[src/rtl/sine_gen_dds.sv]
// Direct-digital-synthesis sine generator: phase accumulator, folded quarter-wave ROM, 2-stage output pipeline.
// Optional +90 degree cosine output is built when SINE_GEN_DDS_COS_EN is defined.
module sine_gen_dds #(
  parameter int PW = 16,
  parameter int AW = 5,
  parameter int DW = 8
) (
  input  logic          clock,
  input  logic          reset_n,
  input  logic          enable,
  input  logic          phase_clr,
  input  logic [PW-1:0] ftw_in,
  input  logic          ftw_valid,
  output logic          ftw_ready,
  output logic [DW-1:0] sine,
  output logic          sine_valid,
  output logic          wrap
`ifdef SINE_GEN_DDS_COS_EN
  ,
  output logic [DW-1:0] cosine
`endif
);

  localparam int            TN  = 2 ** AW;
  localparam logic [PW-1:0] QTR = PW'(1) << (PW - 2);

  // Elaboration-time sine in Q28 fixed point (Taylor series) so the ROM stays parametrised.
  function automatic longint tab_val(longint i);
    longint x, x2, term, sum, amp;
    x    = (64'sd843314857 * (2 * i + 1)) >>> (AW + 2);
    x2   = (x * x) >>> 28;
    term = x;
    sum  = x;
    for (int k = 1; k <= 9; k++) begin
      term = -((term * x2) >>> 28) / longint'((2 * k) * (2 * k + 1));
      sum += term;
    end
    amp = (64'sd1 <<< (DW - 1)) - 64'sd1;
    return (amp * sum + (64'sd1 <<< 27)) >>> 28;
  endfunction

  // Quadrant fold: odd quadrants read the table backwards.
  function automatic logic [AW-1:0] fold_addr(logic [AW+1:0] top);
    logic [AW-1:0] idx;
    idx = top[AW-1:0];
    return top[AW] ? ~idx : idx;
  endfunction

  logic [DW-2:0] tab [TN];

  for (genvar i = 0; i < TN; i++) begin : g_tab
    localparam longint TV = tab_val(longint'(i));
    assign tab[i] = TV[DW-2:0];
  end

  logic [PW-1:0] acc, ftw_reg, pend_ftw;
  logic          pend;
  logic [PW:0]   sum;
  logic          carry, apply, xfer;

  assign sum       = {1'b0, acc} + {1'b0, ftw_reg};
  assign carry     = enable & sum[PW];
  assign apply     = pend & (phase_clr | ~enable | carry);
  assign xfer      = ftw_valid & ~pend;
  assign ftw_ready = ~pend;

  // NOTE: all sequential state uses non-blocking assignment so every register samples pre-edge values.
  always_ff @(posedge clock or negedge reset_n) begin
    if (!reset_n) begin
      acc      <= '0;
      ftw_reg  <= '0;
      pend_ftw <= '0;
      pend     <= 1'b0;
      wrap     <= 1'b0;
    end else begin
      if (phase_clr)   acc <= '0;
      else if (enable) acc <= sum[PW-1:0];
      wrap <= carry & ~phase_clr;
      // apply needs pend set and xfer needs it clear, so they never coincide
      if (apply) begin
        ftw_reg <= pend_ftw;
        pend    <= 1'b0;
      end else if (xfer) begin
        pend_ftw <= ftw_in;
        pend     <= 1'b1;
      end
    end
  end

  logic [DW-2:0] mag;
  logic          sgn, v1;

  // NOTE: the table is a constant ROM and needs no reset; only the pipeline registers are reset.
  always_ff @(posedge clock or negedge reset_n) begin
    if (!reset_n) begin
      mag        <= '0;
      sgn        <= 1'b0;
      v1         <= 1'b0;
      sine       <= '0;
      sine_valid <= 1'b0;
    end else begin
      mag        <= tab[fold_addr(acc[PW-1 -: AW+2])];
      sgn        <= acc[PW-1];
      v1         <= enable;
      sine_valid <= v1;
      if (v1) sine <= sgn ? -{1'b0, mag} : {1'b0, mag};
    end
  end

`ifdef SINE_GEN_DDS_COS_EN
  logic [PW-1:0] acc_c;
  logic [DW-2:0] mag_c;
  logic          sgn_c;

  assign acc_c = acc + QTR;

  always_ff @(posedge clock or negedge reset_n) begin
    if (!reset_n) begin
      mag_c  <= '0;
      sgn_c  <= 1'b0;
      cosine <= '0;
    end else begin
      mag_c <= tab[fold_addr(acc_c[PW-1 -: AW+2])];
      sgn_c <= acc_c[PW-1];
      if (v1) cosine <= sgn_c ? -{1'b0, mag_c} : {1'b0, mag_c};
    end
  end
`endif

endmodule
[config.mk]
export PLATFORM = ihp-sg13g2
export DESIGN_NAME = sine_gen_dds
export DESIGN_NICKNAME = d
export VERILOG_FILES = /design/src/rtl/sine_gen_dds.sv
export SDC_FILE = /design/constraint.sdc
export NUM_CORES = 1
export LEC_CHECK = 0
export BUFFER_PORTS_ARGS = -buffer_cell sg13g2_buf_2
export CAP_MARGIN = 20
export CORE_MARGIN = 20
export CORE_UTILIZATION = 35
export CTS_CLUSTER_DIAMETER = 30
export DETAILED_ROUTE_END_ITERATION = 10
export SYNTH_ARGS = -nofsm -noshare
export SYNTH_HDL_FRONTEND = slang
export SYNTH_SLANG_ARGS = --single-unit
[constraint.sdc]
create_clock -name clock -period 1.4 [get_ports clock]
set_input_delay 0.07 -clock clock [delete_from_list [all_inputs] [get_ports clock]]
set_output_delay 0.07 -clock clock [all_outputs]
set_load 0.1 [all_outputs]
==> results.py, run 1 <==
metrics = {
    "setup_path": {
        "rrSetupSlack_ps": -110,
        "reg2reg_depth": 10,
        "critical-path-max-stage-delay_ps": 210,
        "cp.required_ps": 1560,
        "reg2reg_to": "acc[12]$_DFFE_PN0P_",
        "r2r-start": "acc[9]$_DFFE_PN0P_",
        "arrival_ps": 1670,
        "path_class": "flop to flop",
        "setup.worst_path.start_class": "flop",
        "critPathCaptureType": "flop",
        "crit_path_max_fanout": 4,
        "path_cells": "buf_1, nor2_1, or3_1, buf_2, o21ai_1, a22oi_1, nor3_2, mux2_1, xnor2_1, nor2_1",
        "cp_slowest_cell": "dfrbpq_2",
        "path_buf_inv": 2,
        "cp_top_family": "simple AND/OR/NAND/NOR gates",
        "path_common_cell": "nor2_1",
    },
    "power": {
        "max-vdd-ir-drop_v": 0.0211,
        "leakage_nw": 888,
        "p_total_w": 0.0123,
        "power_density_nw_per_um2": 1150,
    },
    "route": {
        "drt-total-wl_mm": 16.7,
        "routedWlPerCell_um": 22.6,
        "route.detailed.drc": 0,
        "ant_nets": 0,
        "dr_total_vias": 4493,
        "first_pass_iters": 4,
        "drt_iter0_drc": 314,
        "via_per_inst": 6.09,
    },
    "die": {
        "core-area_um2": 23700,
        "die_h_um": 197,
        "fp.dieW_um": 197,
        "num_tap_cells": 0,
        "initial_core_util_pct": 36.3,
        "row_count": 40,
        "num_io_pins": 32,
        "die_area_um2": 38700,
    },
    "synthesis": {
        "yosys.area.top_type_share_pct": 38.8,
        "syn_area_per_cell_um2": 14.6,
        "yosysTopAreaCell": "dfrbpq_1",
        "synth_nets": 611,
        "synth-seq-cells": 68,
        "netlist_area_um2": 8590,
        "synth_area_leaders": "dfrbpq_1, nor2_1, mux2_1",
        "synthTopCellsByCount": "nor2_1, dfrbpq_1, nand2_1",
        "seq_area_frac_synth_pct": 38.8,
        "synth_cell_types": 37,
        "synth_ff_type": "dfrbpq_1",
        "synthCells": 590,
        "yosys_warnings": 1,
        "yosysMostFrequentCell": "nor2_1",
    },
    "global_routing": {
        "grt_first_pass_wirelength_mm": 26.6,
        "antenna_found_initial": 0,
        "gr-usage-metal2_pct": 14.1,
        "busiest_layer": "Metal2",
        "use_metal4_pct": 0,
        "grt_usage_pct": 5.73,
        "grt_pass1_vias": 4468,
        "grt_max_degree": 17,
        "gr-usage-metal3_pct": 9.34,
        "gr-total-overflow": 0,
    },
    "timing": {
        "drv_fanout": 1,
        "setup_viol": 24,
        "clock.fmax_mhz": 662,
        "final_hold_viol_count": 0,
        "post-route-min-period_ps": 1510,
        "worst_slack_ps": -110,
        "maxSlewViolCount": 0,
        "rsz0062_at_grt": "true",
        "relSlewSlack_pct": 89.1,
        "finClkSkew_ps": 9.07,
        "finalCritPeriodShare_pct": 108,
        "worst_pin_slew_ps": 274,
    },
    "cts": {
        "clock_path_buffers": 2,
        "clk_pin_slew_ps": 30,
        "clk_latency_ps": 290,
        "htree_levels": 4,
        "clock-root-buffer": "buf_8",
        "cts.sinks": 68,
        "tritoncts": "done",
        "cts_buffers": 17,
    },
    "layout": {
        "num-nets-final": 749,
        "stdcell_count": 738,
        "syn2layout_area_growth_pct": 24.2,
        "finalInstanceArea_um2": 10700,
        "layout-drive-gt1-share_pct": 16.7,
        "diodes": 0,
        "nFillCells": 1401,
    },
    "status": {
        "violations": "fanout limit, setup timing",
        "status": "finished with violations",
    },
    "worst_hold_path": {
        "hold_class": "input port to async pin",
    },
    "place": {
        "gp_congestion": 0.492,
        "post-dp-hpwl_mm": 12.2,
        "dp.cells": 682,
        "dp_slack_ps": -78.6,
        "placed_cell_area_um2": 9150,
        "io_buffers": 31,
    },
    "flow_run": {
        "cap_violations": 0,
    },
}
-- power breakdown --
group	total (W)	internal [W]	switching [W]
Combinational	0.00569	0.00261	0.00308
Sequential	0.00417	0.00374	0.000431
Clock	0.00245	0.00173	0.000716
Total	0.0123	0.00808	0.00423
-- worst max path at each step --
stage | startpoint | to | slack (ps) | cells after the start
after global placement | acc[8]$_DFFE_PN0P_ | ftw_reg[8]$_DFFE_PN0P_ | -60 | 10
after floorplan | ftw_reg[6]$_DFFE_PN0P_ | ftw_reg[11]$_DFFE_PN0P_ | -50 | 10
after CTS | acc[1]$_DFFE_PN0P_ | acc[9]$_DFFE_PN0P_ | -40 | 8
after global routing | ftw_reg[8]$_DFFE_PN0P_ | ftw_reg[7]$_DFFE_PN0P_ | -190 | 10
after detailed placement | acc[9]$_DFFE_PN0P_ | ftw_reg[13]$_DFFE_PN0P_ | -80 | 9
final | acc[9]$_DFFE_PN0P_ | acc[12]$_DFFE_PN0P_ | -110 | 10
-- logic make-up (layout without fill, tap and decap cells) --
logic type / Yosys count / after routing / synth area share, %
muxes: 29 / 29 / 6.36
buffers and inverters: 74 / 222 / 8.70
AOI/OAI and AO/OA: 121 / 121 / 14.4
xor gates and xnor gates: 28 / 28 / 4.73
DFF: 68 / 68 / 38.8
and+or+nand+nor: 270 / 270 / 27.1
-- worst reg2reg max path, stage delays in order (launching register included) --
cell      delay [ps]
dfrbpq_2         210
buf_1            100
nor2_1            50
or3_1            190
buf_2            110
o21ai_1          130
a22oi_1          120
nor3_2           140
mux2_1           190
xnor2_1           90
nor2_1            50
-- final cells by class --
cell class                      count  area (µm²)  share of cell area (%)
Clock inverter                     12        65.3                   0.612
Clock buffer                       17         749                    7.02
Inverter                           15        81.6                   0.765
Multi-Input combinational cell    448        4610                    43.2
Sequential cell                    68        3360                    31.5
Timing Repair Buffer              178        1810                    17.0
-- stage by stage --
step	setup TNS [ps]	hold slack, ps	utilization (%)
6_report	-872	15.0	45.1
5_1_grt	-3380	13.2	45.1
4_1_cts	-90.5	13.0	44.1
3_5_place_dp	-866	218	38.7
3_3_place_gp	-320	213	38.7
2_1_floorplan	-798	102	-
-- cell usage in the layout, fill, tap and decap left out, types with 24 or more instances in the layout --
cell and n:
dfrbpq_1 54, nor2_1 68, nand3_1 25, mux2_1 28
inv_1 27, o21ai_1 41, a22oi_1 30, buf_2 50
nand2_1 65, buf_1 96, a21oi_1 24
-- layer usage --
metal,wire [µm],vias to the layer above
Metal1,-,2367
Metal2,8690,1993
Metal3,7280,128
Metal4,635,5
Metal5,57,-
-- what timing repair did --
action	CTS	global route
hold endpoints to repair	18	0
pin swaps	7	39
endpoints found under the setup margin	21	31
hold buffers	18	0
resized for setup	28	29
setup buffers	4	5
No activity file was read; power rests on OpenSTA's default activity.
==> run 2: changes to the inputs <==
--- a/config.mk
+++ b/config.mk
@@ -8,7 +8,7 @@
 export BUFFER_PORTS_ARGS = -buffer_cell sg13g2_buf_2
 export CAP_MARGIN = 20
 export CORE_MARGIN = 20
-export CORE_UTILIZATION = 35
+export CORE_UTILIZATION = 34
 export CTS_CLUSTER_DIAMETER = 30
 export DETAILED_ROUTE_END_ITERATION = 10
 export SYNTH_ARGS = -nofsm -noshare
==> run 2 against run 1 <==
The run still ends with fanout limit, setup timing unresolved; setup slack better by 62 ps; worst hold slack better by 36 ps; clock skew down 5.0 ps; register-to-register slack better by 60 ps; first-iteration DRC count up 3.2%; global-route usage up 0.12 points; sequential cell count unchanged; largest cell class unchanged.
==> results.py, run 2 (synthesis results as in run 1) <==
metrics = {
    "status": {
        "status": "finished with violations",
        "violations": "fanout limit, setup timing",
    },
    "layout": {
        "final_common_cell": "buf_1",
        "layout-drive-gt1-share_pct": 15.8,
        "seqCellArea_um2": 3360,
        "nFillCells": 1480,
        "mostFrequentLayoutCells": "buf_1, nand2_1, nor2_1",
        "multi_input_area_um2": 4590,
        "finalInstanceArea_um2": 10600,
        "syn2layout_area_growth_pct": 23.1,
        "diodes": 0,
        "num-nets-final": 753,
    },
    "setup_path": {
        "crit_path_max_fanout": 5,
        "critPathCaptureType": "flop",
        "worstSetupStartpoint": "acc[8]$_DFFE_PN0P_",
        "path_common_cell": "nor2_2",
        "path_class": "flop to flop",
        "critical-path-max-stage-delay_ps": 210,
        "r2r-start": "acc[8]$_DFFE_PN0P_",
        "arrival_ps": 1600,
        "path_cells": "a21o_1, a221oi_1, nor2_2, nor2_2, a22oi_1, nor3_2, buf_2, buf_8, or2_1, nand4_1",
        "setup.worst_path.start_class": "flop",
        "cp.required_ps": 1550,
        "cp_slowest_cell": "dfrbpq_2",
    },
    "timing": {
        "worst_pin_slew_ps": 243,
        "post-route-min-period_ps": 1450,
        "setup_viol": 16,
        "clock.fmax_mhz": 690,
        "finalCritPeriodShare_pct": 103,
        "drv_fanout": 1,
        "hold_slack_ps": 51.2,
        "maxSlewViolCount": 0,
        "relSlewSlack_pct": 90.3,
        "rsz0062_at_grt": "true",
        "fin_tns_setup_ps": -443,
        "finClkSkew_ps": 4.08,
        "final_hold_viol_count": 0,
        "worst_slack_ps": -48.2,
    },
    "power": {
        "switching_share_pct": 34.5,
        "power.switching_w": 0.00421,
        "clkPwrFrac_pct": 20.1,
        "p_total_w": 0.0122,
        "power_density_nw_per_um2": 1160,
        "p_int_w": 0.00801,
        "p_comb_share_pct": 45.6,
        "p_seq_share_pct": 34.3,
        "leakage_nw": 947,
        "max-vdd-ir-drop_v": 0.0240,
    },
    "cts": {
        "clk_pin_slew_ps": 30,
        "tritoncts": "done",
        "clock-root-buffer": "buf_8",
        "cts.sinks": 68,
        "clk_latency_ps": 290,
        "htree_levels": 4,
        "cts_buffers": 17,
        "clock_path_buffers": 2,
    },
    "global_routing": {
        "grt_first_pass_wirelength_mm": 27.3,
        "antenna_found_initial": 0,
        "gr-total-overflow": 0,
        "grt_max_degree": 17,
        "grt_pass1_vias": 4549,
        "grt_usage_pct": 5.85,
    },
    "route": {
        "dr_total_vias": 4624,
        "drt_iter0_drc": 324,
        "drt-total-wl_mm": 17.1,
        "route.detailed.drc": 0,
        "via_per_inst": 6.23,
        "ant_nets": 0,
        "first_pass_iters": 4,
        "routedWlPerCell_um": 23.0,
    },
    "die": {
        "row_count": 41,
        "initial_core_util_pct": 35.0,
        "core-area_um2": 24500,
        "fp.dieW_um": 199,
        "die_area_um2": 39600,
        "num_io_pins": 32,
        "num_tap_cells": 0,
        "die_h_um": 199,
    },
    "flow_run": {
        "cap_violations": 0,
    },
    "place": {
        "post-dp-hpwl_mm": 12.7,
        "gp_congestion": 0.488,
        "dp_slack_ps": -205,
        "io_buffers": 31,
        "placed_cell_area_um2": 9160,
    },
    "worst_hold_path": {
        "hold_class": "input port to async pin",
    },
}
[run 2: cell count changes in the layout (fill, tap and decap cells not counted), sizes merged]
| cell | change |
|---|---|
| buf | +5 |
| dlygate4sd3 | -1 |
[run 2: worst paths after layout]
| kind | cells after the start | end | slack (ps) |
|---|---|---|---|
| setup / recovery | 10 | ftw_reg[9]$_DFFE_PN0P_ | -50 |
| hold / removal | 1 | sine_valid$_DFF_PN0_ | 50 |
| setup reg to reg | 10 | ftw_reg[9]$_DFFE_PN0P_ | -50 |
| hold reg to reg | 0 | sine_valid$_DFF_PN0_ | 280 |
| max in group asynchronous | 3 | acc[3]$_DFFE_PN0P_ | 950 |
| min in group clock | 3 | acc[15]$_DFFE_PN0P_ | 70 |
[run 2: stage by stage]
step | utilization, % | std cells
2_1_floorplan | - | 590
5_1_grt | 43.1 | 742
3_5_place_dp | 37.3 | 681
3_3_place_gp | 37.3 | 680
6_report | 43.1 | 742
4_1_cts | 42.6 | 738
[run 2: area by class of cell]
cell class                 instances  share of cell area, %
clock buffer                      17                   7.08
clock inverter                    12                  0.617
inverter                          15                  0.772
multi-input combinational        448                   43.4
sequential                        68                   31.8
timing repair buffer             182                   16.4
[run 2: worst max-delay path: cells and delay by family (launching register included)]
kind	cells	cell delay [ps]
and+or+nand+nor	5	440
AOI/OAI and AO/OA	3	430
buffers and inverters	2	220
DFF	1	210
[run 2: routing by layer]
layer   up-vias  global-route usage (%)  wire length (µm)
Metal1     2373                       -                 -
Metal5        -                       0                 0
Metal4        0                   0.226               840
Metal2     2069                    14.8              8850
Metal3      182                    9.02              7390
[run 2: power by group through the flow]
| stage | clock [W] | combinational [W] | sequential, W |
|---|---|---|---|
| 6_report | 0.00246 | 0.00558 | 0.00419 |
| 5_1_grt | 0.00260 | 0.00607 | 0.00429 |
| 4_1_cts | 0.00251 | 0.00534 | 0.00418 |
| 3_5_place_dp | 0 | 0.00493 | 0.00418 |
| 3_3_place_gp | 0 | 0.00479 | 0.00414 |
| 2_1_floorplan | 0 | 0.00378 | 0.00435 |
[run 2: what timing repair did]
action                                  4_1_cts  5_1_grt
setup buffers                                12        4
pin swaps                                    25       20
endpoints found under the hold margin        17        0
endpoints found under the setup margin       23       31
hold buffers                                 17        0
gates resized for setup                      28       19
==> run 3: changes to the inputs <==
==> constraint.sdc (replaced) <==
create_clock -name clock -period 1.57 [get_ports clock]
set_input_delay 0.0785 -clock clock [delete_from_list [all_inputs] [get_ports clock]]
set_output_delay 0.0785 -clock clock [all_outputs]
set_load 0.1 [all_outputs]
==> run 3 against run 2 <==
The run ends with fanout limit unresolved; global-route usage down 0.46 points; combinational power down 23%; setup slack better by 110 ps; clock-buffer cell count unchanged; cell count down 5.5%; non-clock buffer count down 41; register-to-register slack better by 110 ps; routed wire length down 7.8%; cell area down 4.8%; critical path type unchanged.
==> results.py, run 3 (synthesis results as in run 1) <==
metrics = {
    "die": {
        "num_tap_cells": 0,
        "die_area_um2": 39600,
        "die_h_um": 199,
        "core-area_um2": 24500,
        "num_io_pins": 32,
        "row_count": 41,
        "fp.dieW_um": 199,
        "initial_core_util_pct": 35.0,
    },
    "layout": {
        "num-nets-final": 712,
        "mostFrequentLayoutCells": "buf_1, nor2_1, nand2_1",
        "finalInstanceArea_um2": 10100,
        "layout-drive-gt1-share_pct": 12.4,
        "final_common_cell": "buf_1",
        "syn2layout_area_growth_pct": 17.2,
        "diodes": 0,
    },
    "global_routing": {
        "antenna_found_initial": 0,
        "busiest_layer": "Metal2",
        "grt_first_pass_wirelength_mm": 25.6,
        "grt_usage_pct": 5.39,
        "grt_pass1_vias": 4310,
        "gr-usage-metal2_pct": 13.1,
        "use_metal4_pct": 0.0113,
        "grt_max_degree": 17,
        "gr-usage-metal3_pct": 8.88,
        "gr-total-overflow": 0,
    },
    "power": {
        "p_seq_share_pct": 36.6,
        "switching_share_pct": 34.6,
        "p_int_w": 0.00668,
        "clkPwrFrac_pct": 21.5,
        "leakage_nw": 970,
        "max-vdd-ir-drop_v": 0.0106,
        "power_density_nw_per_um2": 1010,
        "power.switching_w": 0.00354,
        "p_total_w": 0.0102,
        "p_comb_share_pct": 41.9,
    },
    "cts": {
        "clock-root-buffer": "buf_8",
        "tritoncts": "done",
        "clk_pin_slew_ps": 30,
        "cts_buffers": 17,
        "cts.sinks": 68,
        "clk_latency_ps": 290,
        "htree_levels": 4,
        "clock_path_buffers": 2,
    },
    "place": {
        "io_buffers": 31,
        "dp_slack_ps": 17.1,
        "post-dp-hpwl_mm": 11.8,
        "placed_cell_area_um2": 8900,
        "gp_congestion": 0.488,
    },
    "timing": {
        "final_hold_viol_count": 0,
        "post-route-min-period_ps": 1510,
        "worst_pin_slew_ps": 332,
        "clock.fmax_mhz": 664,
        "fin_tns_setup_ps": 0,
        "drv_fanout": 1,
        "finClkSkew_ps": 5.84,
        "maxSlewViolCount": 0,
        "finalCritPeriodShare_pct": 95.9,
        "worst_slack_ps": 63.7,
        "setup_viol": 0,
        "relSlewSlack_pct": 86.8,
    },
    "status": {
        "status": "finished with violations",
        "violations": "fanout limit",
    },
    "setup_path": {
        "setup.worst_path.start_class": "flop",
        "cp_slowest_cell": "dfrbpq_1",
        "critPathCaptureType": "flop",
        "crit_path_max_fanout": 7,
        "path_buf_inv": 0,
        "rrSetupSlack_ps": 60,
        "critical-path-max-stage-delay_ps": 250,
        "cp_top_family": "compound AO/OA/AOI/OAI gates",
        "cp.required_ps": 1750,
        "arrival_ps": 1680,
        "path_class": "flop to flop",
        "path_cells": "a21oi_1, o21ai_1, or3_1, a22oi_1, nand3b_1, o21ai_1, mux2_1, mux2_1",
    },
    "route": {
        "drt-total-wl_mm": 15.7,
        "route.detailed.drc": 0,
        "dr_total_vias": 4366,
        "routedWlPerCell_um": 22.5,
        "drt_iter0_drc": 274,
        "first_pass_iters": 5,
        "ant_nets": 0,
        "via_per_inst": 6.23,
        "wl_metal4_um": 600,
        "metal3_length_mm": 7.12,
        "wl_metal2_mm": 7.98,
    },
    "flow_run": {
        "cap_violations": 0,
    },
    "worst_hold_path": {
        "hold_class": "input port to flop",
    },
}
[run 3: changes by cell type in the layout (fill, tap and decap cells not counted), moves of 6 or more]
cell      before  now
buf_1        106   78
buf_2         50   43
buf_8          9    3
dfrbpq_1      52   61
dfrbpq_2      16    7
[run 3: area by class of cell]
class,instances,area [µm²]
multi-input combinational,448,4540
clock inverter,12,65.3
clock buffer,17,749
sequential,68,3340
inverter,15,81.6
timing repair buffer,141,1290
fill,1515,14500
[run 3: final timing paths]
kind                               startpoint                      end  cells past startpoint
max                        acc[4]$_DFFE_PN0P_       acc[9]$_DFFE_PN0P_                      8
min                                 phase_clr           wrap$_DFF_PN0_                      3
max reg2reg                acc[4]$_DFFE_PN0P_       acc[9]$_DFFE_PN0P_                      8
min reg2reg                      v1$_DFF_PN0_     sine_valid$_DFF_PN0_                      0
max in group asynchronous             reset_n  ftw_reg[14]$_DFFE_PN0P_                      3
min in group asynchronous             reset_n      sine[6]$_DFFE_PN0P_                      2
[run 3: power groups by stage]
stage / clock (W) / sequential, W / combinational [W]
floorplan: 0 / 0.00387 / 0.00330
global placement: 0 / 0.00372 / 0.00403
detailed placement: 0 / 0.00374 / 0.00412
CTS: 0.00224 / 0.00373 / 0.00417
global route: 0.00231 / 0.00381 / 0.00470
finish: 0.00220 / 0.00374 / 0.00429
[run 3: worst reg2reg max path, delay by kind of cell, from the launching register on]
| kind | cells | stage delay, ps |
|---|---|---|
| flops | 1 | 250 |
| mux | 2 | 330 |
| simple gates | 2 | 340 |
| compound gates | 4 | 470 |
[run 3: stage by stage]
stage / utilization, % / cells / hold slack (ps)
final: 41.0 / 701 / 104
after global placement: 36.3 / 651 / 267
after CTS: 40.6 / 696 / 95.3
after floorplan: - / 590 / 111
after detailed placement: 36.3 / 651 / 268
after global routing: 41.0 / 701 / 114
[run 3: layer usage]
layer   up-vias  share of wire (%)
Metal5        -               0.25
Metal1     2283                  -
Metal3      136                 45
Metal4        8                3.8
Metal2     1939                 51
[run 3: timing repair]
action | CTS | global route
resized for setup | 0 | 19
endpoints found under the hold margin | 16 | 0
setup buffers | 0 | 5
setup endpoints to repair | 0 | 24
hold buffers | 16 | 0
